This run uses the IHP SG13G2 PDK with a modified .lib file. The gates' delay, capacitance and power values were changed, so the results differ from those of the original IHP SG13G2. The other PDK files (.lef, .gds, wire RC) are unchanged.

[src/rtl/dmix_rate_detect_if.sv]
// Audio-side signal bundle for the lrck rate detector: the incoming word clock
// plus the detected rate, lock flag, raw period and change strobe.
interface dmix_rate_detect_if;
    logic        lrck;
    logic [1:0]  rate;
    logic        locked;
    logic [11:0] period;
    logic        rate_change;

    // Source side: drives lrck and observes the detector results.
    modport master (
        output lrck,
        input  rate,
        input  locked,
        input  period,
        input  rate_change
    );

    // Detector side: samples lrck and drives the results.
    modport slave (
        input  lrck,
        output rate,
        output locked,
        output period,
        output rate_change
    );
endinterface

[src/rtl/dmix_rate_detect.sv]
// LRCK sample-rate detector. Measures the period of an asynchronous word clock
// in clk983040 cycles, classifies it as 48/96/192 kHz and only reports a rate
// after LOCK_COUNT consecutive measurements of the same class. Loss of lrck
// (counter saturating) drops the lock and returns to waiting for an edge.
module dmix_rate_detect #(
    parameter int LOCK_COUNT = 4
) (
    input  logic            clk983040,
    input  logic            rst_n,
    dmix_rate_detect_if.slave bus
);

    typedef enum logic [1:0] {
        ST_IDLE    = 2'd0,
        ST_ACQUIRE = 2'd1,
        ST_LOCKED  = 2'd2
    } state_t;

    localparam logic [3:0]  LOCK_CNT_C = 4'(LOCK_COUNT);
    localparam logic [11:0] CNT_MAX_C  = 12'd4095;

    // Map a measured period onto a rate code; anything outside the windows is 0.
    function automatic logic [1:0] classify(input logic [11:0] p);
        logic [1:0] cls;
        cls = 2'd0;
        if ((p >= 12'd1920) && (p <= 12'd2175)) begin
            cls = 2'd1;
        end else if ((p >= 12'd960) && (p <= 12'd1087)) begin
            cls = 2'd2;
        end else if ((p >= 12'd480) && (p <= 12'd543)) begin
            cls = 2'd3;
        end else begin
            cls = 2'd0;
        end
        return cls;
    endfunction

    logic        lrck_meta_r;
    logic        lrck_sync_r;
    logic        lrck_prev_r;
    logic [1:0]  guard_r;
    logic        edge_s;

    logic [11:0] cnt_r;

    state_t      state_r,  state_s;
    logic [1:0]  cand_r,   cand_s;
    logic [3:0]  match_r,  match_s;
    logic [1:0]  rate_r,   rate_s;
    logic        locked_r, locked_s;
    logic        rc_r,     rc_s;
    logic [11:0] period_r, period_s;
    logic [1:0]  meas_cls_s;
    logic        timeout_s;

    // Two-flop synchroniser, edge-detect stage and post-reset edge guard.
    always_ff @(posedge clk983040 or negedge rst_n) begin
        if (!rst_n) begin
            lrck_meta_r <= 1'b0;
            lrck_sync_r <= 1'b0;
            lrck_prev_r <= 1'b0;
            guard_r     <= 2'd0;
        end else begin
            lrck_meta_r <= bus.lrck;
            lrck_sync_r <= lrck_meta_r;
            lrck_prev_r <= lrck_sync_r;
            if (guard_r != 2'd3) begin
                guard_r <= guard_r + 2'd1;
            end else begin
                guard_r <= guard_r;
            end
        end
    end

    // Rising edges are ignored until the guard has seen three clean cycles,
    // so an lrck that is already high at reset release cannot fake an edge.
    assign edge_s = lrck_sync_r & ~lrck_prev_r & (guard_r == 2'd3);

    // Period counter: restarts at 1 on every edge, saturates to flag lost lrck.
    always_ff @(posedge clk983040 or negedge rst_n) begin
        if (!rst_n) begin
            cnt_r <= 12'd0;
        end else if (edge_s) begin
            cnt_r <= 12'd1;
        end else if (cnt_r != CNT_MAX_C) begin
            cnt_r <= cnt_r + 12'd1;
        end else begin
            cnt_r <= cnt_r;
        end
    end

    // Detector state and registered outputs.
    always_ff @(posedge clk983040 or negedge rst_n) begin
        if (!rst_n) begin
            state_r  <= ST_IDLE;
            cand_r   <= 2'd0;
            match_r  <= 4'd0;
            rate_r   <= 2'd0;
            locked_r <= 1'b0;
            rc_r     <= 1'b0;
            period_r <= 12'd0;
        end else begin
            state_r  <= state_s;
            cand_r   <= cand_s;
            match_r  <= match_s;
            rate_r   <= rate_s;
            locked_r <= locked_s;
            rc_r     <= rc_s;
            period_r <= period_s;
        end
    end

    // Next-state logic: arm, accumulate matching measurements, lock, drop out.
    always_comb begin
        state_s    = state_r;
        cand_s     = cand_r;
        match_s    = match_r;
        rate_s     = rate_r;
        locked_s   = locked_r;
        rc_s       = 1'b0;
        period_s   = period_r;
        meas_cls_s = classify(cnt_r);
        timeout_s  = (cnt_r == CNT_MAX_C);

        case (state_r)
            ST_IDLE: begin
                if (edge_s) begin
                    // First edge only gives the counter a reference point.
                    state_s = ST_ACQUIRE;
                    cand_s  = 2'd0;
                    match_s = 4'd0;
                end else begin
                    state_s = ST_IDLE;
                end
            end

            ST_ACQUIRE, ST_LOCKED: begin
                if (timeout_s) begin
                    // A saturated counter wins over a coincident edge.
                    state_s  = ST_IDLE;
                    cand_s   = 2'd0;
                    match_s  = 4'd0;
                    rate_s   = 2'd0;
                    locked_s = 1'b0;
                    rc_s     = (rate_r != 2'd0);
                end else if (edge_s) begin
                    period_s = cnt_r;
                    if (state_r == ST_LOCKED) begin
                        if (meas_cls_s == rate_r) begin
                            state_s = ST_LOCKED;
                        end else begin
                            state_s  = ST_ACQUIRE;
                            cand_s   = meas_cls_s;
                            match_s  = (meas_cls_s != 2'd0) ? 4'd1 : 4'd0;
                            rate_s   = 2'd0;
                            locked_s = 1'b0;
                            rc_s     = 1'b1;
                        end
                    end else begin
                        if (meas_cls_s == 2'd0) begin
                            cand_s  = 2'd0;
                            match_s = 4'd0;
                        end else if (meas_cls_s == cand_r) begin
                            if ((match_r + 4'd1) == LOCK_CNT_C) begin
                                state_s  = ST_LOCKED;
                                match_s  = match_r + 4'd1;
                                rate_s   = cand_r;
                                locked_s = 1'b1;
                                rc_s     = 1'b1;
                            end else begin
                                match_s = match_r + 4'd1;
                            end
                        end else begin
                            cand_s  = meas_cls_s;
                            match_s = 4'd1;
                        end
                    end
                end else begin
                    state_s = state_r;
                end
            end

            default: begin
                state_s  = ST_IDLE;
                cand_s   = 2'd0;
                match_s  = 4'd0;
                rate_s   = 2'd0;
                locked_s = 1'b0;
            end
        endcase
    end

    assign bus.rate        = rate_r;
    assign bus.locked      = locked_r;
    assign bus.period      = period_r;
    assign bus.rate_change = rc_r;

endmodule

[src/flat_wrapper.sv]
// flat-port wrapper written by rule: the top's interface ports become plain ports
module dmix_rate_detect_flat 
#(
    parameter int LOCK_COUNT = 4
)
  (clk983040, rst_n, bus_lrck, bus_rate, bus_locked, bus_period, bus_rate_change);
  dmix_rate_detect_if bus_i ();
  input  logic clk983040;
  input  logic rst_n;
  input wire logic [$bits(bus_i.lrck)-1:0] bus_lrck;
  output wire logic [$bits(bus_i.rate)-1:0] bus_rate;
  output wire logic [$bits(bus_i.locked)-1:0] bus_locked;
  output wire logic [$bits(bus_i.period)-1:0] bus_period;
  output wire logic [$bits(bus_i.rate_change)-1:0] bus_rate_change;
  assign bus_i.lrck = bus_lrck;
  assign bus_rate = bus_i.rate;
  assign bus_locked = bus_i.locked;
  assign bus_period = bus_i.period;
  assign bus_rate_change = bus_i.rate_change;
  dmix_rate_detect #(.LOCK_COUNT(LOCK_COUNT)) u_core (.clk983040(clk983040), .rst_n(rst_n), .bus(bus_i));
endmodule
[config.mk]
export PLATFORM = ihp-sg13g2
export DESIGN_NAME = dmix_rate_detect_flat
export DESIGN_NICKNAME = d
export VERILOG_FILES = /design/src/rtl/dmix_rate_detect_if.sv /design/src/rtl/dmix_rate_detect.sv /design/src/flat_wrapper.sv
export SDC_FILE = /design/constraint.sdc
export NUM_CORES = 1
export LEC_CHECK = 0
export BUFFER_PORTS_ARGS = -buffer_cell sg13g2_buf_2
export CORE_UTILIZATION = 40
export CTS_BUF_LIST = sg13g2_buf_2 sg13g2_buf_4 sg13g2_buf_8
export DETAILED_ROUTE_END_ITERATION = 10
export GPL_TIMING_DRIVEN = 0
export LIB_FILES = /design/modified/sg13g2_stdcell_typ_1p20V_25C.lib
export PLACE_DENSITY_LB_ADDON = 0.05
export SYNTH_ARGS = -nofsm -noshare
export SYNTH_HDL_FRONTEND = slang
export SYNTH_SLANG_ARGS = --single-unit
export TNS_END_PERCENT = 20
[constraint.sdc]
create_clock -name clk983040 -period 2.35 [get_ports clk983040]
set_input_delay 0.235 -clock clk983040 [delete_from_list [all_inputs] [get_ports clk983040]]
set_output_delay 0.235 -clock clk983040 [all_outputs]
set_load 0.1 [all_outputs]
[ihp-sg13g2_excerpts/config.mk]
# Excerpt of ihp-sg13g2/config.mk
# A value set with ?= is a default, which the design's own settings replace.
export DONT_USE_CELLS += \
sg13g2_lgcp_1 \
sg13g2_sighold \
sg13g2_slgcp_1 \
sg13g2_dfrbp_2
export CORE_MARGIN ?= 17.5
export PLACE_DENSITY ?= 0.65
export MIN_ROUTING_LAYER    ?= Metal2
export MAX_ROUTING_LAYER    ?= Metal5
[ihp-sg13g2_excerpts/tech.lef]
# Excerpt of ihp-sg13g2/lef/sg13g2_tech.lef
LAYER Metal1
  TYPE ROUTING ;
  DIRECTION HORIZONTAL ;
  PITCH 0.42 ;
  WIDTH 0.16 ;
END Metal1
LAYER Metal2
  TYPE ROUTING ;
  DIRECTION VERTICAL ;
  PITCH 0.48 ;
  WIDTH 0.20 ;
END Metal2
LAYER Metal3
  TYPE ROUTING ;
  DIRECTION HORIZONTAL ;
  PITCH 0.42 ;
  WIDTH 0.20 ;
END Metal3
LAYER Metal4
  TYPE ROUTING ;
  DIRECTION VERTICAL ;
  PITCH 0.48 ;
  WIDTH 0.20 ;
END Metal4
LAYER Metal5
  TYPE ROUTING ;
  DIRECTION HORIZONTAL ;
  PITCH 0.42 ;
  WIDTH 0.20 ;
END Metal5
# Excerpt of ihp-sg13g2/lef/sg13g2_stdcell.lef
SITE CoreSite
  CLASS CORE ;
  SIZE 0.48 BY 3.78 ;
END CoreSite
[ihp-sg13g2_excerpts/setRC.tcl]
# Excerpt of ihp-sg13g2/setRC.tcl
# Resistance in kohm and capacitance in pF, per um of wire. Final timing uses extracted values instead.
set_layer_rc -layer Metal2 -resistance 2.53519E-03 -capacitance 1.69121E-04
set_layer_rc -layer Metal3 -resistance 1.54329E-03 -capacitance 1.82832E-04
set_layer_rc -layer Metal4 -resistance 6.31424E-04 -capacitance 1.66454E-04
set_layer_rc -layer Metal5 -resistance 6.84051E-04 -capacitance 8.57431E-05
set_wire_rc -signal -resistance 2.07259E-03 -capacitance 1.73072E-04
set_wire_rc -clock -resistance 2.48603E-03 -capacitance 1.44812E-04
[ihp-sg13g2_excerpts/modified/cells.lib]
/* Modified .lib (not the original IHP SG13G2 values) */
/* Excerpt of the modified library that the flow read. Cells: for some kinds of gate, the type with
   the most instances after synthesis of the first run. It also covers part of the worst setup path
   after layout of the first run. Delay tables are given for some arcs of that path, cut to the rows
   and columns near its slews and loads. Where several tables fit an arc's edges, the slowest sets
   its delay; tables that set no delay on this path are left out. Further tables are examples, with
   their first few index points only. Everything else is left out. */
/* /design/modified/sg13g2_stdcell_typ_1p20V_25C.lib (modified) */
library (sg13g2_stdcell_typ_1p20V_25C) {
  delay_model : table_lookup;
  capacitive_load_unit (1,pf);
  leakage_power_unit : "1pW";
  time_unit : "1ns";
  voltage_unit : "1V";
  nom_voltage : 1.2;
  power_lut_template (POWER_7x7ds1) {
    variable_1 : input_transition_time;
    variable_2 : total_output_net_capacitance;
  }
  lu_table_template (TIMING_DELAY_7x7ds1) {
    variable_1 : input_net_transition;
    variable_2 : total_output_net_capacitance;
  }
  power_lut_template (passive_POWER_7x1ds1) {
    variable_1 : input_transition_time;
  }
  cell (sg13g2_a21oi_1) {
    area : 9.072;
    cell_leakage_power : 133.938;
    pin (Y) {
      direction : "output";
      function : "!((A1*A2)+B1)";
      timing () {
        related_pin : "A1";
        timing_sense : negative_unate;
        timing_type : combinational;
        cell_rise (TIMING_DELAY_7x7ds1) {
          index_1 ("0.0186, 0.0966");
          index_2 ("0.001, 0.0234");
          values ( \
            "0.0440956, 0.167981", \
            "0.0682889, 0.198492" \
          );
        }
      }
    }
    pin (A1) {
      direction : "input";
      capacitance : 0.00412907;
      rise_capacitance : 0.00409071;
      fall_capacitance : 0.00416743;
    }
    pin (A2) {
      direction : "input";
      capacitance : 0.0041778;
      rise_capacitance : 0.00424127;
      fall_capacitance : 0.00411433;
    }
    pin (B1) {
      direction : "input";
      capacitance : 0.00394326;
      rise_capacitance : 0.00403986;
      fall_capacitance : 0.00384667;
    }
  }
  cell (sg13g2_and2_1) {
    area : 9.072;
    cell_leakage_power : 271.092;
    pin (X) {
      direction : "output";
      function : "(A*B)";
      timing () {
        related_pin : "A";
        timing_sense : positive_unate;
        timing_type : combinational;
        cell_rise (TIMING_DELAY_7x7ds1) {
          index_1 ("0.0186, 0.0966, 0.174");
          index_2 ("0.001, 0.0234, 0.039");
          values ( \
            "0.0444193, 0.0905049, 0.119786", \
            "0.0659864, 0.112724, 0.141954", \
            "0.0801394, 0.127431, 0.156812" \
          );
        }
      }
    }
    pin (A) {
      direction : "input";
      capacitance : 0.00251713;
      rise_capacitance : 0.00251893;
      fall_capacitance : 0.00251533;
    }
    pin (B) {
      direction : "input";
      capacitance : 0.00251076;
      rise_capacitance : 0.0025636;
      fall_capacitance : 0.00245791;
    }
  }
  cell (sg13g2_buf_1) {
    area : 7.2576;
    cell_leakage_power : 132.38;
    pin (X) {
      direction : "output";
      function : "A";
      timing () {
        related_pin : "A";
        timing_sense : positive_unate;
        timing_type : combinational;
        cell_rise (TIMING_DELAY_7x7ds1) {
          index_1 ("0.0186, 0.0966, 0.174");
          index_2 ("0.001, 0.0234, 0.039, 0.0648");
          values ( \
            "0.0347906, 0.0807205, 0.111224, 0.161573", \
            "0.058082, 0.10446, 0.135012, 0.185283", \
            "0.0726516, 0.119545, 0.15004, 0.200395" \
          );
        }
      }
    }
    pin (A) {
      direction : "input";
      capacitance : 0.00289714;
      rise_capacitance : 0.00293469;
      fall_capacitance : 0.00285958;
    }
  }
  cell (sg13g2_buf_2) {
    area : 9.072;
    pin (X) {
      direction : "output";
      function : "A";
      timing () {
        related_pin : "A";
        timing_sense : positive_unate;
        timing_type : combinational;
        cell_rise (TIMING_DELAY_7x7ds1) {
          index_1 ("0.0186, 0.0966");
          index_2 ("0.001, 0.0468");
          values ( \
            "0.0392478, 0.0883414", \
            "0.0654559, 0.115306" \
          );
        }
      }
    }
    pin (A) {
      direction : "input";
      capacitance : 0.00335265;
      rise_capacitance : 0.00340864;
      fall_capacitance : 0.00329667;
    }
  }
  cell (sg13g2_dfrbpq_1) {
    area : 48.9888;
    cell_leakage_power : 857.667;
    pin (Q) {
      direction : "output";
      function : "IQ";
      timing () {
        related_pin : "CLK";
        timing_sense : non_unate;
        timing_type : rising_edge;
        cell_rise (TIMING_DELAY_7x7ds1) {
          index_1 ("0.0186, 0.0966");
          index_2 ("0.001, 0.0234");
          values ( \
            "0.106292, 0.150658", \
            "0.13184, 0.176597" \
          );
        }
      }
    }
    pin (CLK) {
      direction : "input";
      capacitance : 0.00376676;
      rise_capacitance : 0.00403832;
      fall_capacitance : 0.00344995;
      internal_power () {
        rise_power (passive_POWER_7x1ds1) {
          index_1 ("0.0186, 0.0966");
          values ( \
            "0.00773276, 0.00746235" \
          );
        }
      }
    }
    pin (D) {
      direction : "input";
      capacitance : 0.00193068;
      rise_capacitance : 0.00191696;
      fall_capacitance : 0.00194442;
    }
    pin (RESET_B) {
      direction : "input";
      capacitance : 0.00691786;
      rise_capacitance : 0.00693136;
      fall_capacitance : 0.0069066;
    }
    ff (IQ,IQN) {
      clear : "RESET_B'";
      clocked_on : "CLK";
      next_state : "D";
    }
  }
  cell (sg13g2_inv_1) {
    area : 5.4432;
    cell_leakage_power : 135.457;
    pin (Y) {
      direction : "output";
      function : "!(A)";
      timing () {
        related_pin : "A";
        timing_sense : negative_unate;
        timing_type : combinational;
        cell_rise (TIMING_DELAY_7x7ds1) {
          index_1 ("0.0186, 0.0966, 0.174");
          index_2 ("0.001, 0.0234, 0.039");
          values ( \
            "0.0170687, 0.0704644, 0.106354", \
            "0.0330617, 0.105725, 0.143044", \
            "0.0410512, 0.133655, 0.175327" \
          );
        }
      }
    }
    pin (A) {
      direction : "input";
      capacitance : 0.00298215;
      rise_capacitance : 0.00303597;
      fall_capacitance : 0.00292834;
    }
  }
  cell (sg13g2_mux2_1) {
    area : 18.144;
    cell_leakage_power : 278.363;
    pin (X) {
      direction : "output";
      function : "(!S*A0)+(S*A1)";
      timing () {
        related_pin : "S";
        timing_sense : negative_unate;
        timing_type : combinational;
        when : "(A0 * !A1)";
        cell_fall (TIMING_DELAY_7x7ds1) {
          index_1 ("0.174, 0.3294");
          index_2 ("0.001, 0.0234");
          values ( \
            "0.183603, 0.246195", \
            "0.212593, 0.275275" \
          );
        }
      }
      internal_power () {
        related_pin : "S";
        rise_power (POWER_7x7ds1) {
          index_1 ("0.0186, 0.0966, 0.174");
          index_2 ("0.001, 0.0234");
          values ( \
            "0.00853216, 0.00888993", \
            "0.0084463, 0.00878593", \
            "0.00841698, 0.00869005" \
          );
        }
      }
    }
    pin (A0) {
      direction : "input";
      capacitance : 0.00316983;
      rise_capacitance : 0.00321823;
      fall_capacitance : 0.00312141;
    }
    pin (A1) {
      direction : "input";
      capacitance : 0.00328846;
      rise_capacitance : 0.00333667;
      fall_capacitance : 0.00324024;
    }
    pin (S) {
      direction : "input";
      capacitance : 0.00575735;
      rise_capacitance : 0.00581011;
      fall_capacitance : 0.00570459;
    }
  }
  cell (sg13g2_nand2_1) {
    area : 7.2576;
    cell_leakage_power : 160.054;
    pin (Y) {
      direction : "output";
      function : "!(A*B)";
    }
    pin (A) {
      direction : "input";
      capacitance : 0.00352083;
      rise_capacitance : 0.00357172;
      fall_capacitance : 0.00346995;
    }
    pin (B) {
      direction : "input";
      capacitance : 0.00363331;
      rise_capacitance : 0.00377716;
      fall_capacitance : 0.00348944;
    }
  }
  cell (sg13g2_nand4_1) {
    area : 10.8864;
    pin (Y) {
      direction : "output";
      function : "!(A*B*C*D)";
      timing () {
        related_pin : "C";
        timing_sense : negative_unate;
        timing_type : combinational;
        cell_fall (TIMING_DELAY_7x7ds1) {
          index_1 ("0.0966, 0.174");
          index_2 ("0.001, 0.0234");
          values ( \
            "0.0555652, 0.152164", \
            "0.0650644, 0.16598" \
          );
        }
      }
    }
    pin (A) {
      direction : "input";
      capacitance : 0.00350266;
      rise_capacitance : 0.00354101;
      fall_capacitance : 0.00346429;
    }
    pin (B) {
      direction : "input";
      capacitance : 0.00367261;
      rise_capacitance : 0.00379052;
      fall_capacitance : 0.0035547;
    }
    pin (C) {
      direction : "input";
      capacitance : 0.00369547;
      rise_capacitance : 0.00382887;
      fall_capacitance : 0.00356206;
    }
    pin (D) {
      direction : "input";
      capacitance : 0.00365919;
      rise_capacitance : 0.00380795;
      fall_capacitance : 0.00351045;
    }
  }
  cell (sg13g2_nor2_1) {
    area : 7.2576;
    cell_leakage_power : 208.138;
    pin (Y) {
      direction : "output";
      function : "!(A+B)";
    }
    pin (A) {
      direction : "input";
      capacitance : 0.00310149;
      rise_capacitance : 0.00307242;
      fall_capacitance : 0.00313056;
    }
    pin (B) {
      direction : "input";
      capacitance : 0.00297744;
      rise_capacitance : 0.00305263;
      fall_capacitance : 0.00290225;
    }
  }
  cell (sg13g2_nor3_2) {
    area : 16.3296;
    pin (Y) {
      direction : "output";
      function : "!(A+B+C)";
      timing () {
        related_pin : "A";
        timing_sense : negative_unate;
        timing_type : combinational;
        cell_rise (TIMING_DELAY_7x7ds1) {
          index_1 ("0.0966, 0.174");
          index_2 ("0.001, 0.0468");
          values ( \
            "0.0882481, 0.28074", \
            "0.102091, 0.300955" \
          );
        }
      }
    }
    pin (A) {
      direction : "input";
      capacitance : 0.00587488;
      rise_capacitance : 0.00580779;
      fall_capacitance : 0.00594198;
    }
    pin (B) {
      direction : "input";
      capacitance : 0.00586684;
      rise_capacitance : 0.00586515;
      fall_capacitance : 0.00586851;
    }
    pin (C) {
      direction : "input";
      capacitance : 0.00568329;
      rise_capacitance : 0.00585801;
      fall_capacitance : 0.00550855;
    }
  }
  cell (sg13g2_o21ai_1) {
    area : 9.072;
    cell_leakage_power : 174.763;
    pin (Y) {
      direction : "output";
      function : "!((A1+A2)*B1)";
      timing () {
        related_pin : "A1";
        timing_sense : negative_unate;
        timing_type : combinational;
        cell_rise (TIMING_DELAY_7x7ds1) {
          index_1 ("0.0186, 0.0966, 0.174");
          index_2 ("0.001, 0.0234, 0.039");
          values ( \
            "0.043447, 0.145358, 0.21514", \
            "0.0619764, 0.166421, 0.236387", \
            "0.0740246, 0.184447, 0.254669" \
          );
        }
      }
      internal_power () {
        related_pin : "B1";
        rise_power (POWER_7x7ds1) {
          index_1 ("0.0186, 0.0966");
          index_2 ("0.001, 0.0234, 0.039");
          values ( \
            "0.00141543, 0.00184466, 0.00183829", \
            "0.00128725, 0.0016474, 0.00167997" \
          );
        }
      }
    }
    pin (A1) {
      direction : "input";
      capacitance : 0.00424815;
      rise_capacitance : 0.00436487;
      fall_capacitance : 0.00413144;
    }
    pin (A2) {
      direction : "input";
      capacitance : 0.00420916;
      rise_capacitance : 0.0044447;
      fall_capacitance : 0.00397361;
    }
    pin (B1) {
      direction : "input";
      capacitance : 0.00404413;
      rise_capacitance : 0.00415752;
      fall_capacitance : 0.00393075;
    }
  }
  cell (sg13g2_or2_1) {
    area : 9.072;
    cell_leakage_power : 187.279;
    pin (X) {
      direction : "output";
      function : "(A+B)";
    }
    pin (A) {
      direction : "input";
      capacitance : 0.00246875;
      rise_capacitance : 0.0024593;
      fall_capacitance : 0.00247819;
    }
    pin (B) {
      direction : "input";
      capacitance : 0.00229712;
      rise_capacitance : 0.00234896;
      fall_capacitance : 0.00224527;
    }
  }
  cell (sg13g2_or3_1) {
    area : 12.7008;
    pin (X) {
      direction : "output";
      function : "(A+B+C)";
      timing () {
        related_pin : "A";
        timing_sense : positive_unate;
        timing_type : combinational;
        cell_rise (TIMING_DELAY_7x7ds1) {
          index_1 ("0.174, 0.3294");
          index_2 ("0.001, 0.0234, 0.039");
          values ( \
            "0.111921, 0.169987, 0.206638", \
            "0.146199, 0.206426, 0.242784" \
          );
        }
      }
    }
    pin (A) {
      direction : "input";
      capacitance : 0.00259423;
      rise_capacitance : 0.00260481;
      fall_capacitance : 0.00258366;
    }
    pin (B) {
      direction : "input";
      capacitance : 0.00252763;
      rise_capacitance : 0.00256438;
      fall_capacitance : 0.00249088;
    }
    pin (C) {
      direction : "input";
      capacitance : 0.00240308;
      rise_capacitance : 0.00249939;
      fall_capacitance : 0.00230678;
    }
  }
  cell (sg13g2_xnor2_1) {
    area : 14.5152;
    cell_leakage_power : 278.517;
    pin (Y) {
      direction : "output";
      function : "!(A^B)";
      timing () {
        related_pin : "A";
        timing_sense : non_unate;
        timing_type : combinational;
        cell_rise (TIMING_DELAY_7x7ds1) {
          index_1 ("0.0186, 0.0966");
          index_2 ("0.001, 0.0234, 0.039");
          values ( \
            "0.027742, 0.0950716, 0.140937", \
            "0.0417883, 0.111477, 0.157528" \
          );
        }
      }
    }
    pin (A) {
      direction : "input";
      capacitance : 0.00809538;
      rise_capacitance : 0.00814317;
      fall_capacitance : 0.00804758;
    }
    pin (B) {
      direction : "input";
      capacitance : 0.00732717;
      rise_capacitance : 0.00735784;
      fall_capacitance : 0.00729649;
    }
  }
}
(results with the modified .lib)
Word level (Yosys, flattened, before mapping):

Cells that the tools add are included.
Widths: inputs -> output; s select.

* word-level logic and storage cells: 111
* input port bits: 3
* flip-flop bits (word level): 41
* output and inout port bits: 16

* order comparisons: 6
* reduce and logical (&&, ||, !) cells: 14
* add/subtract/negate cells: 3
* equal/unequal tests: 16
* bitwise operators: 5
* muxes and demuxes: 55

Operator list (count)
* $mux 2: 24
* $mux 4: 7
* $mux 12: 2
* $mux 1: 17
* $add 12x1->12 const B: 1
* $eq 12x12->1 const B: 1
* $ge 12x10->1 const B: 1
* $ge 12x11->1 const B: 1
* $ge 12x9->1 const B: 1
* $le 12x10->1 const B: 1
* $le 12x11->1 const B: 1
* $le 12x12->1 const B: 1
* $ne 12x12->1 const B: 1
* $pmux 2 s2: 3
* $ne 4x1->1 const B: 2
* $pmux 4 s2: 1
* $reduce_and 4->1: 2
* $reduce_and 3->1: 2
* $reduce_and 6->1: 1
* $reduce_bool 2->1: 3
* $ne 5x2->1 const B: 1
* $add 4x1->4 const B: 1
* $eq 2x2->1: 2
* $eq 2x2->1 const B: 2
* other kinds (14): 20

Depth between registers and ports, before layout:

Gate-level depths: netlist of the first run.

* depth in word-level cells: 12
* mapped depth: 8
* depth with buffers taken out: 7

Worst setup path after synthesis of the first run:

No wires, ideal clock.

* path type: reg2reg
* start: register u_core.cnt_r[6]
* end: register u_core.match_r[0]
* data required time: 2.266 ns
* library setup time: 0.084 ns
* period minus slack after synthesis: 1.207 ns
* path slack: 1.143 ns
* arrival time: 1.124 ns
* stages on the path, launching flop included: 7
* buffers on the path: 0
* cells stage by stage: dfrbpq_1 -> or2_1 -> o21ai_1 -> a221oi_1 -> nand4_1 -> a22oi_1 -> mux2_2

* word-level cells in the longest chain between the ends: 12
* elaborated cells between the ends (all ways): 28
* classes of those cells: order compare: 6; eq/ne: 5; mux: 11; reduce/logical: 6

RTL lines
* from (decl): line dmix_rate_detect.sv:44 `logic [11:0] cnt_r;`
* from (signal assigned): line dmix_rate_detect.sv:86 `cnt_r <= cnt_r + 12'd1;`
* from (signal assigned): line dmix_rate_detect.sv:88 `cnt_r <= cnt_r;`
* $ge 12x9->1 / $le 12x10->1 (equally long branches): line dmix_rate_detect.sv:30 `end else if ((p >= 12'd480) && (p <= 12'd543)) begin`
* $logic_and 1x1->1: line dmix_rate_detect.sv:30
* $mux 2: line dmix_rate_detect.sv:30
* $mux 2: line dmix_rate_detect.sv:28 `end else if ((p >= 12'd960) && (p <= 12'd1087)) begin`
* $mux 2: line dmix_rate_detect.sv:26 `if ((p >= 12'd1920) && (p <= 12'd2175)) begin`
* $eq 2x2->1 / $reduce_bool 2->1 (equally long branches): line dmix_rate_detect.sv:163, dmix_rate_detect.sv:154
* $mux 4 / $mux 1 (equally long branches): line dmix_rate_detect.sv:163, dmix_rate_detect.sv:154
* $mux 4, on equally long branches: line dmix_rate_detect.sv:160, dmix_rate_detect.sv:149
* $mux 4: line dmix_rate_detect.sv:148 `if (state_r == ST_LOCKED) begin`
* $mux 4: line dmix_rate_detect.sv:146 `end else if (edge_s) begin`
* $mux 4: line dmix_rate_detect.sv:138 `if (timeout_s) begin`
* $pmux 4 s2: line dmix_rate_detect.sv:125 `case (state_r)`
* to (signal assigned): line dmix_rate_detect.sv:105 `match_r <= match_s;`
* to (decl): line dmix_rate_detect.sv:48 `logic [3:0] match_r, match_s;`

Parallel ways exist; a longest one is shown, timed or not. The select of a mux whose other input is x is not followed.
A chain may end at the register's enable or synchronous reset.

Worst setup path in the final report of the first run:

* start: register u_core.cnt_r[11]
* end: register u_core.period_r[0], in the netlist u_core.bus.period[0]

* word-level cells in the longest chain between the ends: 3

RTL lines
* $eq 12x12->1: line dmix_rate_detect.sv:123 `timeout_s = (cnt_r == CNT_MAX_C);`
* $not 1->1 (no source line)
* $reduce_and 3->1 (no source line)
* to (signal assigned): line dmix_rate_detect.sv:109 `period_r <= period_s;`
* to (decl): line dmix_rate_detect.sv:52 `logic [11:0] period_r, period_s;`

No other way between the ends.

Cells and area after synthesis of the first run, for the excerpt's cell types:

Instances and area
* dfrbpq_1: count 41, area of all instances 2008.5 um^2
* o21ai_1: count 17, area of all instances 154.2 um^2
* nand2_1: count 17, area of all instances 123.4 um^2
* nor2_1: count 16, area of all instances 116.1 um^2
* a21oi_1: count 15, area of all instances 136.1 um^2
* mux2_1: count 12, area of all instances 217.7 um^2
* inv_1: count 10, area of all instances 54.4 um^2
* nand4_1: count 8, area of all instances 87.1 um^2
* and2_1: count 7, area of all instances 63.5 um^2
* xnor2_1: count 5, area of all instances 72.6 um^2
* buf_1: count 5, area of all instances 36.3 um^2
* nor3_2: count 3, area of all instances 49.0 um^2
* or2_1: count 3, area of all instances 27.2 um^2
* or3_1: count 2, area of all instances 25.4 um^2
* buf_2: count 1, area of all instances 9.1 um^2
* types not in the excerpt (16): count 55, area of all instances 644.0 um^2
* all cells: count 217, area of all instances 3824.6 um^2

Cell delays on the worst setup path of the routed design of the first run:

With extracted wires. A load is pins plus wire; the timer also models wire resistance, so a delay can differ from the table's value at that load.

* path type: reg2reg
* clock arrival at the launching flip-flop: 0.1640 ns

Arcs
* dfrbpq_1: arc CLK->Q, transitions rise->rise, wire delay to the input 0.0000 ns, slew at the input 0.0362 ns, fanout 2, output load 0.0094 pF, arc delay 0.1287 ns, arrival at the output 0.2927 ns
* buf_2: arc A->X, transitions rise->rise, wire delay to the input 0.0001 ns, slew at the input 0.0326 ns, fanout 3, output load 0.0141 pF, arc delay 0.0580 ns, arrival at the output 0.3508 ns
* buf_1: arc A->X, transitions rise->rise, wire delay to the input 0.0001 ns, slew at the input 0.0277 ns, fanout 8, output load 0.0382 pF, arc delay 0.1121 ns, arrival at the output 0.4630 ns
* nand4_1: arc C->Y, transitions rise->fall, wire delay to the input 0.0004 ns, slew at the input 0.1127 ns, fanout 3, output load 0.0177 pF, arc delay 0.1302 ns, arrival at the output 0.5936 ns
* nor3_2: arc A->Y, transitions fall->rise, wire delay to the input 0.0002 ns, slew at the input 0.1193 ns, fanout 8, output load 0.0417 pF, arc delay 0.2646 ns, arrival at the output 0.8584 ns
* or3_1: arc A->X, transitions rise->rise, wire delay to the input 0.0005 ns, slew at the input 0.2697 ns, fanout 1, output load 0.0051 pF, arc delay 0.1439 ns, arrival at the output 1.0028 ns
* buf_1: arc A->X, transitions rise->rise, wire delay to the input 0.0001 ns, slew at the input 0.0329 ns, fanout 5, output load 0.0353 pF, arc delay 0.1080 ns, arrival at the output 1.1108 ns
* buf_1: arc A->X, transitions rise->rise, wire delay to the input 0.0004 ns, slew at the input 0.1044 ns, fanout 3, output load 0.0201 pF, arc delay 0.0991 ns, arrival at the output 1.2103 ns
* buf_1: arc A->X, transitions rise->rise, wire delay to the input 0.0000 ns, slew at the input 0.0631 ns, fanout 8, output load 0.0613 pF, arc delay 0.1679 ns, arrival at the output 1.3782 ns
* mux2_1: arc S->X, transitions rise->fall, wire delay to the input 0.0008 ns, slew at the input 0.1775 ns, fanout 1, output load 0.0032 pF, arc delay 0.1903 ns, arrival at the output 1.5693 ns

* arrival time: 1.5693 ns
* data required time: 2.4335 ns
* path slack: 0.8642 ns

(results with the modified .lib)
==> results of run 1 <==
-- final cells by class --
class / count / area [um2] / share of cell area
flip-flops and latches: 41 / 2010 / 0.468
clock buffers: 16 / 194 / 0.0452
inverters: 10 / 54.4 / 0.0127
repair buffers: 33 / 272 / 0.0634
multi-input cells: 159 / 1690 / 0.395
plain buffers: 7 / 68.9 / 0.0161
-- cells by family (layout without fill, tap and decap cells) --
logic type | after synthesis | after routing | synth area share
AOI/OAI and AO/OA | 45 | 45 | 0.120
buffers and inverters | 17 | 66 | 0.0323
and+or+nand+nor | 93 | 93 | 0.229
xor gates and xnor gates | 7 | 7 | 0.0266
DFF | 41 | 41 | 0.525
muxes | 14 | 14 | 0.0674
-- worst register-to-register path, stage by stage, from the launching register on --
cell and delay (ns):
dfrbpq_1 0.13, buf_2 0.06, buf_1 0.11, nand4_1 0.13
nor3_2 0.26, or3_1 0.14, buf_1 0.11, buf_1 0.10
buf_1 0.17, mux2_1 0.19
-- report_power, final --
group	internal [W]	total [W]	switching [W]
registers	0.000713	0.000748	0.0000356
clock network	0.000195	0.000401	0.000206
logic	0.0000654	0.000241	0.000176
total	0.000973	0.00139	0.000417
-- state kept, by name, summed over array words and instances (netlist names) --
name and count:
u_core.bus.rate_change 1, u_core.bus.locked 1, u_core.lrck_prev_r 1, u_core.state_r 2, u_core.guard_r 2, u_core.match_r 4
u_core.bus.period 12, u_core.cnt_r 12, u_core.lrck_sync_r 1, u_core.bus.rate 2, u_core.cand_r 2, u_core.lrck_meta_r 1
-- worst max-delay path by stage --
| stage | slack [ns] | end | cells after the start |
|---|---|---|---|
| 2_1_floorplan | 1.14 | u_core.match_r[0] | 6 |
| 3_3_place_gp | 0.89 | u_core.match_r[0] | 6 |
| 3_5_place_dp | 0.87 | u_core.match_r[0] | 7 |
| 4_1_cts | 0.86 | u_core.bus.period[0] | 9 |
| 5_1_grt | 0.75 | u_core.state_r[0] | 9 |
| 6_report | 0.86 | u_core.bus.period[0] | 9 |
-- per-layer routing --
layer	part of all wire	track usage	routed length [um]
Metal3	0.44	0.0832	2930
Metal4	0.015	0	98
Metal5	0	0	0
Metal2	0.55	0.150	3700
-- cell usage in the layout (no fill, tap or decap), drive strengths merged --
cell type	Yosys	layout
nand2b	5	5
xor2	2	2
nor4	2	2
a21oi	15	15
or4	2	2
or2	3	3
mux2	14	14
a21o	5	5
nand2	17	17
and4	4	4
xnor2	5	5
a221oi	5	5
or3	2	2
nand4	8	8
nand3	6	6
o21ai	17	17
inv	10	10
buf	7	56
and3	2	2
nor2	17	17
dfrbpq	41	41
a22oi	3	3
nor3	12	12
and2	7	7
nor2b	6	6
-- through the flow --
step	setup slack [ns]	instances	instance area, um2	util	hold slack (ns)
after floorplan	1.14	217	3820	-	0.125
after global placement	0.890	235	3990	0.433	0.126
after detailed placement	0.866	250	4100	0.445	0.125
after CTS	0.864	266	4290	0.466	0.124
after global routing	0.753	266	4290	0.466	0.108
final	0.864	266	4290	0.466	0.131
==> impl_metrics.py, run 1 <==
metrics = {
    "synthesis": {
        "synth_common_cells": "dfrbpq_1 (41), nand2_1 (17), o21ai_1 (17)",
        "yosysMostFrequentCell": "dfrbpq_1",
        "synth-main-ff-cell": "dfrbpq_1",
        "synth_top_area_share": 0.525,
        "yosys_warnings": 1,
        "ys_seq_elements": 41,
        "syn_inst": 217,
        "yosysSeqAreaShare": 0.525,
        "yosys-top-cells-area": "dfrbpq_1 (53%), mux2_1 (5.7%), o21ai_1 (4.0%)",
        "ys_types": 31,
        "syn_area_per_cell_um2": 17.6,
        "synth_top_area_cell": "dfrbpq_1",
        "synthesis.nets": 220,
        "syn-cell-area_mm2": 0.00382,
    },
    "route": {
        "ant_nets": 0,
        "drc_errors": 0,
        "firstDrtPassIters": 4,
        "drt_iter0_drc": 156,
        "routed-via-count": 1738,
        "viasPerCell": 6.53,
        "wl_per_cell_um": 25.3,
        "wl_um": 6730,
    },
    "power": {
        "p_total_w": 0.00139,
        "ir_worst_vdd_v": 0.00425,
        "p_leak_nw": 411,
        "pwr_density_cell_mw_per_mm2": 324,
    },
    "setup_path": {
        "slowest_stage": "nor3_2",
        "r2r_end": "u_core.bus.period[0]",
        "cpMostUsedCell": "buf_1",
        "worstPathBufferInverterCount": 5,
        "crit_chain": "buf_2, buf_1, nand4_1, nor3_2, or3_1, buf_1, buf_1, buf_1, mux2_1",
        "required_ns": 2.43,
        "cp_max_fo": 8,
        "cp_top_family": "buffers and inverters",
        "r2r_setup_slack_ns": 0.86,
        "end_kind": "register",
        "startpoint": "u_core.cnt_r[11]",
        "path_class": "reg -> reg",
        "arrival_ns": 1.57,
        "r2r-start": "u_core.cnt_r[11]",
        "startpoint_type": "register",
        "max_stage_delay_ns": 0.26,
        "rr_worst_depth": 9,
    },
    "sta": {
        "fmax_mhz": 673,
        "rsz0062_at_grt": "false",
        "skew_ns": 0.00655,
        "max_slew.worst_pin.slew_ns": 0.372,
        "final_hold_viol_count": 0,
        "finalCritPeriodShare": 0.632,
        "finalSetupViolations": 0,
        "drv_fanout": 0,
        "maxSlewHeadroom": 0.852,
        "slew_violations": 0,
        "setup_tns_ns": 0,
        "fin_crit_ns": 1.49,
    },
    "die": {
        "die_width_um": 133,
        "die_h_um": 133,
        "core_mm2": 0.00921,
        "start_util": 0.415,
        "die-area_mm2": 0.0176,
        "taps": 0,
        "rows": 25,
        "io_pins": 19,
    },
    "clock_tree": {
        "cts_buffer_depth": 2,
        "path_clk_slew_ns": 0.04,
        "htree_num_levels": 3,
        "cts-hold-fix-buffers": 0,
        "cts_resized": 0,
        "cts_root_buffer": "buf_4",
        "cts_setup_buffers": 0,
        "cts_tree": "done",
        "cts_sinks": 41,
        "insertion_delay_ns": 0.17,
        "cts_buffers": 9,
    },
    "finish": {
        "num-fill-cells": 559,
        "nets": 264,
        "drive_above_1_share": 0.162,
        "syn2layout_area_growth_pct": 12.2,
        "antenna_cells": 0,
    },
    "global_routing": {
        "first_global_vias": 1711,
        "grt_pass1_wl_um": 10900,
        "grt_max_degree": 9,
        "antenna_found_initial": 0,
        "overflow": 0,
        "grt_usage": 0.0562,
    },
    "place": {
        "gp_congestion": 0.456,
        "dp_hpwl_um": 5080,
        "io_buffers": 18,
    },
    "outcome": {
        "outcome": "complete, no violations",
    },
    "hold_path": {
        "min_path_cells": 1,
        "hold_end": "u_core.lrck_meta_r",
        "hp-start": "bus_lrck",
        "hold_class": "in -> reg",
    },
    "run": {
        "cap_violations": 0,
    },
}
No activity file was read; power rests on OpenSTA's default activity.
==> run 2: changes to the inputs <==
--- a/config.mk
+++ b/config.mk
@@ -5,6 +5,7 @@
 export SDC_FILE = /design/constraint.sdc
 export NUM_CORES = 1
 export LEC_CHECK = 0
+export ABC_AREA = 1
 export BUFFER_PORTS_ARGS = -buffer_cell sg13g2_buf_2
 export CORE_UTILIZATION = 40
 export CTS_BUF_LIST = sg13g2_buf_2 sg13g2_buf_4 sg13g2_buf_8
==> constraint.sdc (replaced) <==
create_clock -name clk983040 -period 1.5 [get_ports clk983040]
set_input_delay 0.15 -clock clk983040 [delete_from_list [all_inputs] [get_ports clk983040]]
set_output_delay 0.15 -clock clk983040 [all_outputs]
set_load 0.1 [all_outputs]
(results with the modified .lib)
==> run 2 against run 1 <==
Compared with the run above: setup slack got worse by 0.40 ns; flip-flop and latch count unchanged; sequential power increased by 59%; synthesized cell count increased by 25%; count of clock-buffer cells in the layout unchanged; hold slack got worse by 0.084 ns; critical path depth increased by 4; wire length decreased by 8.8%; largest cell class unchanged.
==> impl_metrics.py, run 2 <==
metrics = {
    "finish": {
        "syn2layout_area_growth_pct": 11.4,
        "drive_above_1_share": 0.158,
        "mostFrequentLayoutCell": "nand2_1",
        "final_cell_mix": "nand2_1 (98), inv_1 (41), dfrbpq_1 (41), nand3_1 (31), buf_2 (25)",
        "nets": 314,
        "final_core_util": 0.465,
        "antenna_cells": 0,
    },
    "sta": {
        "skew_ns": 0.00491,
        "finalCritPeriodShare": 0.690,
        "finalSetupViolations": 0,
        "fin_crit_ns": 1.04,
        "max_slew.worst_pin.slew_ns": 0.202,
        "drv_fanout": 0,
        "setup_tns_ns": 0,
        "slew_violations": 0,
        "fmax_mhz": 966,
        "maxSlewHeadroom": 0.919,
        "final_hold_viol_count": 0,
        "rsz0062_at_grt": "false",
    },
    "synthesis": {
        "synth-main-ff-cell": "dfrbpq_1",
        "yosys-top-cells-area": "dfrbpq_1 (52%), nand2_1 (18%), nand3_1 (7.3%)",
        "yosysMostFrequentCell": "nand2_1",
        "syn_area_per_cell_um2": 14.2,
        "yosysSeqAreaShare": 0.522,
        "yosys_warnings": 1,
        "synth_common_cells": "nand2_1 (98), dfrbpq_1 (41), inv_1 (41)",
        "synthesis.nets": 274,
        "ys_seq_elements": 41,
        "synth_top_area_share": 0.522,
        "syn_inst": 271,
        "synth_top_area_cell": "dfrbpq_1",
        "ys_types": 20,
        "syn-cell-area_mm2": 0.00384,
    },
    "place": {
        "dp_hpwl_um": 4690,
        "gp_congestion": 0.461,
        "io_buffers": 18,
    },
    "clock_tree": {
        "cts_buffer_depth": 2,
        "cts_tree": "done",
        "cts_setup_buffers": 0,
        "cts_root_buffer": "buf_4",
        "htree_num_levels": 3,
        "cts-hold-fix-buffers": 0,
        "insertion_delay_ns": 0.17,
        "cts_sinks": 41,
        "path_clk_slew_ns": 0.03,
        "cts_buffers": 9,
        "cts_resized": 0,
    },
    "power": {
        "pwr_density_cell_mw_per_mm2": 618,
        "ir_worst_vdd_v": 0.00522,
        "p_leak_nw": 412,
    },
    "setup_path": {
        "slowest_stage": "dfrbpq_1",
        "startpoint_type": "register",
        "max_stage_delay_ns": 0.15,
        "path_class": "reg -> reg",
        "required_ns": 1.58,
        "crit_chain": "nand3_1, nor2_2, nand3_1, inv_2, nand4_1, buf_4, nand2_2, inv_4, nand2_2, buf_8, buf_1, nand2_1, o21ai_1",
        "end_kind": "register",
        "cp_max_fo": 8,
        "arrival_ns": 1.12,
        "rr_worst_depth": 13,
        "r2r_setup_slack_ns": 0.46,
    },
    "die": {
        "die_width_um": 133,
        "die_h_um": 133,
        "rows": 25,
        "die-area_mm2": 0.0177,
        "io_pins": 19,
        "core_mm2": 0.00921,
        "start_util": 0.418,
        "taps": 0,
    },
    "hold_path": {
        "hold_class": "in -> reg",
        "min_path_cells": 1,
    },
    "outcome": {
        "outcome": "complete, no violations",
    },
    "route": {
        "route.metal4.wl_um": 54,
        "drt-metal2-wl_um": 3200,
        "drc_errors": 0,
        "viasPerCell": 5.45,
        "wl_um": 6130,
        "wl_metal3_um": 2880,
        "wl_per_cell_um": 19.4,
        "ant_nets": 0,
        "routed-via-count": 1722,
        "drt_iter0_drc": 98,
        "firstDrtPassIters": 4,
    },
    "global_routing": {
        "overflow": 0,
        "antenna_found_initial": 0,
        "grt_max_degree": 9,
        "grt_pass1_wl_um": 10200,
        "grt_usage": 0.0523,
        "first_global_vias": 1832,
    },
    "run": {
        "cap_violations": 0,
    },
}
run 2: cell count changes after synthesis, sizes merged, moves of 4 or more:
cell / before / now
and2: 7 / 0
nor2b: 6 / 0
mux2: 14 / 0
and4: 4 / 0
a21o: 5 / 1
inv: 10 / 45
nor3: 12 / 1
nand3: 6 / 31
a21oi: 15 / 0
nor2: 17 / 8
a221oi: 5 / 0
nand2: 17 / 106
run 2: where the power goes:
part | internal (W) | total, W | switching [W]
combinational | 0.000199 | 0.000826 | 0.000627
sequential | 0.00115 | 0.00119 | 0.0000436
clock | 0.000305 | 0.000626 | 0.000321
run 2: final timing paths:
check                                    from                    end
max                           u_core.cnt_r[0]  u_core.bus.period[11]
min                                  bus_lrck     u_core.lrck_meta_r
max reg2reg                   u_core.cnt_r[0]  u_core.bus.period[11]
min reg2reg                u_core.lrck_meta_r     u_core.lrck_sync_r
max in group asynchronous               rst_n   u_core.bus.period[8]
min in group asynchronous               rst_n       u_core.cnt_r[11]
run 2: cell type report:
class                      instances  area (um2)
buffer                             4        68.9
clock buffer                      16         194
fill                             592        4930
inverter                          45         259
multi-input combinational        181        1510
sequential                        41        2010
timing repair buffer              29         243
run 2: layer usage:
metal,vias to the layer above,part of all wire,GRT usage
Metal2,751,0.52,0.129
Metal5,-,0,0
Metal4,0,0.0088,0
Metal3,8,0.47,0.0853
Metal1,963,-,-
run 2: cell families after synthesis:
kind of cell | Yosys count | synth area share
xor+xnor | 4 | 0.0151
flops | 41 | 0.522
simple gates | 157 | 0.329
compound gates | 20 | 0.0481
buf+inv | 49 | 0.0854
run 2: through the flow:
step / power, W / setup slack, ns / instances / hold WS [ns] / instance area [um2]
after global placement: 0.00202 / 0.617 / 289 / 0.125 / 4010
after detailed placement: 0.00204 / 0.461 / 300 / 0.125 / 4090
after CTS: 0.00269 / 0.449 / 316 / 0.0341 / 4280
after floorplan: 0.00186 / 0.713 / 271 / 0.125 / 3840
after global routing: 0.00281 / 0.354 / 316 / 0.0222 / 4280
final: 0.00265 / 0.465 / 316 / 0.0464 / 4280
run 2: critical path: cells and delay by family (launching register included):
family / cells / cell delay [ns]
AO/OA/AOI/OAI: 1 / 0.02
buffers and inverters: 5 / 0.36
flip-flops: 1 / 0.15
AND/OR/NAND/NOR: 7 / 0.42
==> run 3: changes to the inputs <==
==> constraint.sdc (replaced) <==
create_clock -name clk983040 -period 0.9 [get_ports clk983040]
set_input_delay 0.09 -clock clk983040 [delete_from_list [all_inputs] [get_ports clk983040]]
set_output_delay 0.09 -clock clk983040 [all_outputs]
set_load 0.1 [all_outputs]
(results with the modified .lib)
==> run 3 against run 2 <==
Compared with the run above: utilization up 2.7 points; clock power increased by 66%; final area rose by 5.7%; sequential share of layout area is 2.3 points lower; register-to-register slack got worse by 0.39 ns; largest cell class unchanged; count of clock-buffer cells in the layout is the same; hold slack improved by 0.084 ns; highest routed layer unchanged; critical path depth grew 2; via count grew 4.1%; fmax grew 25%.
==> impl_metrics.py, run 3 (synthesis gave the netlist of run 2 again) <==
metrics = {
    "outcome": {
        "outcome": "complete, no violations",
    },
    "global_routing": {
        "overflow": 0,
        "first_global_vias": 1863,
        "grt_max_degree": 9,
        "antenna_found_initial": 0,
        "grt_pass1_wl_um": 10400,
        "grt_usage": 0.0533,
    },
    "setup_path": {
        "cp_max_fo": 8,
        "crit_chain": "nand3_1, nor2_2, nand3_1, inv_2, nand4_1, buf_4, buf_2, nand2_2, inv_4, nand2_2, nand2_2, inv_4, nand2_2, nand2_1, nand2_1",
        "r2r-start": "u_core.cnt_r[0]",
        "cpMostUsedCell": "nand2_2",
        "startpoint": "u_core.cnt_r[0]",
        "path_class": "reg -> reg",
        "r2r_end": "u_core.bus.rate[0]",
        "arrival_ns": 0.92,
        "rr_worst_depth": 15,
        "max_stage_delay_ns": 0.14,
        "startpoint_type": "register",
        "cp_top_family": "simple AND/OR/NAND/NOR gates",
        "worstPathBufferInverterCount": 5,
        "end_kind": "register",
        "slowest_stage": "dfrbpq_2",
        "r2r_setup_slack_ns": 0.07,
        "required_ns": 0.99,
    },
    "sta": {
        "finalSetupViolations": 0,
        "max_slew.worst_pin.slew_ns": 0.202,
        "maxSlewHeadroom": 0.920,
        "rsz0062_at_grt": "true",
        "fin_ws_ns": 0.0707,
        "fmax_mhz": 1210,
        "setup_tns_ns": 0,
        "slew_violations": 0,
        "drv_fanout": 0,
        "finalCritPeriodShare": 0.921,
        "final_hold_viol_count": 0,
        "skew_ns": 0.00422,
        "fin_crit_ns": 0.829,
    },
    "power": {
        "pwr_density_cell_mw_per_mm2": 1000,
        "seqPwrFrac": 0.440,
        "ir_worst_vdd_v": 0.0117,
        "p_sw_frac": 0.372,
        "p_int_w": 0.00284,
        "p_leak_nw": 404,
        "p_sw_w": 0.00168,
        "comb_power_share": 0.330,
        "p_clk_frac": 0.230,
    },
    "route": {
        "wl_per_cell_um": 19.2,
        "wl_um": 6420,
        "wl_metal3_um": 2930,
        "drt_iter0_drc": 95,
        "ant_nets": 0,
        "routed-via-count": 1793,
        "drt-metal2-wl_um": 3440,
        "route.metal4.wl_um": 52,
        "drc_errors": 0,
        "viasPerCell": 5.37,
        "firstDrtPassIters": 4,
    },
    "die": {
        "io_pins": 19,
        "die_width_um": 133,
        "core_mm2": 0.00921,
        "die_h_um": 133,
        "die-area_mm2": 0.0177,
        "taps": 0,
        "rows": 25,
        "start_util": 0.418,
    },
    "clock_tree": {
        "cts_root_buffer": "buf_4",
        "cts_buffers": 9,
        "cts_tree": "done",
        "insertion_delay_ns": 0.17,
        "cts_sinks": 41,
        "htree_num_levels": 3,
        "cts_buffer_depth": 2,
        "path_clk_slew_ns": 0.03,
    },
    "hold_path": {
        "min_path_cells": 0,
        "hold_class": "reg -> reg",
        "hold_end": "u_core.lrck_sync_r",
        "hp-start": "u_core.lrck_meta_r",
    },
    "place": {
        "place_inst": 300,
        "io_buffers": 18,
        "pre_cts_ws_ns": -0.139,
        "dp_hpwl_um": 4690,
        "gp_congestion": 0.461,
    },
    "finish": {
        "syn2layout_area_growth_pct": 17.7,
        "nets": 332,
        "instances_no_fill": 334,
        "final_cell_mix": "nand2_1 (95), inv_1 (38), dfrbpq_1 (35), nand3_1 (31), buf_2 (26)",
        "drive_above_1_share": 0.207,
        "antenna_cells": 0,
        "mostFrequentLayoutCell": "nand2_1",
    },
    "run": {
        "cap_violations": 0,
    },
}
[run 3: cell count changes in the layout (fill, tap and decap cells not counted), sizes merged]
cell and delta:
dlygate4sd3 +1, buf +17
[run 3: timing repair]
action                                  in CTS  in global routing
setup buffers                                4                 13
pin swaps                                    3                  5
resized for setup                            8                 18
endpoints found under the hold margin        1                  0
endpoints found under the setup margin      19                 28
hold buffers                                 1                  0
[run 3: worst max path at each step]
stage                     slack (ns)               endpoint  cells past startpoint
after CTS                      0.002      u_core.match_r[2]                     13
after global routing           -0.01     u_core.bus.rate[0]                     15
final                           0.07     u_core.bus.rate[0]                     15
after global placement          0.02   u_core.bus.period[1]                     12
after floorplan                 0.11     u_core.bus.rate[0]                     14
after detailed placement       -0.14  u_core.bus.period[11]                     13
[run 3: final cells by class]
class | count | area, um2
multi-input combinational | 181 | 1530
fill | 565 | 4680
buffer | 4 | 68.9
clock buffer | 16 | 194
timing repair buffer | 47 | 446
inverter | 45 | 269
sequential | 41 | 2020
[run 3: per-stage QoR]
stage	total power, W	area, um2	hold WS (ns)	util
5_1_grt	0.00480	4530	0.130	0.492
6_report	0.00453	4530	0.130	0.492
2_1_floorplan	0.00309	3840	0.112	-
4_1_cts	0.00451	4350	0.130	0.473
3_3_place_gp	0.00337	4010	0.125	0.435
3_5_place_dp	0.00340	4090	0.125	0.444
[run 3: worst reg2reg max path: cells and delay by family, from the launching register on]
family | cells | stage delay, ns
buffers and inverters | 5 | 0.24
and+or+nand+nor | 10 | 0.38
DFF | 1 | 0.14
[run 3: metal layers]
| layer | global-route usage | vias up | part of all wire |
|---|---|---|---|
| Metal1 | - | 996 | - |
| Metal2 | 0.132 | 787 | 0.54 |
| Metal3 | 0.0863 | 10 | 0.46 |
| Metal4 | 0 | 0 | 0.0081 |
| Metal5 | 0 | - | 0 |
[run 3: power by group through the flow]
stage | Sequential (W) | Clock (W) | Combinational (W)
6_report | 0.00199 | 0.00104 | 0.00149
5_1_grt | 0.00201 | 0.00116 | 0.00163
4_1_cts | 0.00199 | 0.00108 | 0.00143
3_5_place_dp | 0.00201 | 0 | 0.00139
3_3_place_gp | 0.00200 | 0 | 0.00137
2_1_floorplan | 0.00238 | 0 | 0.000716
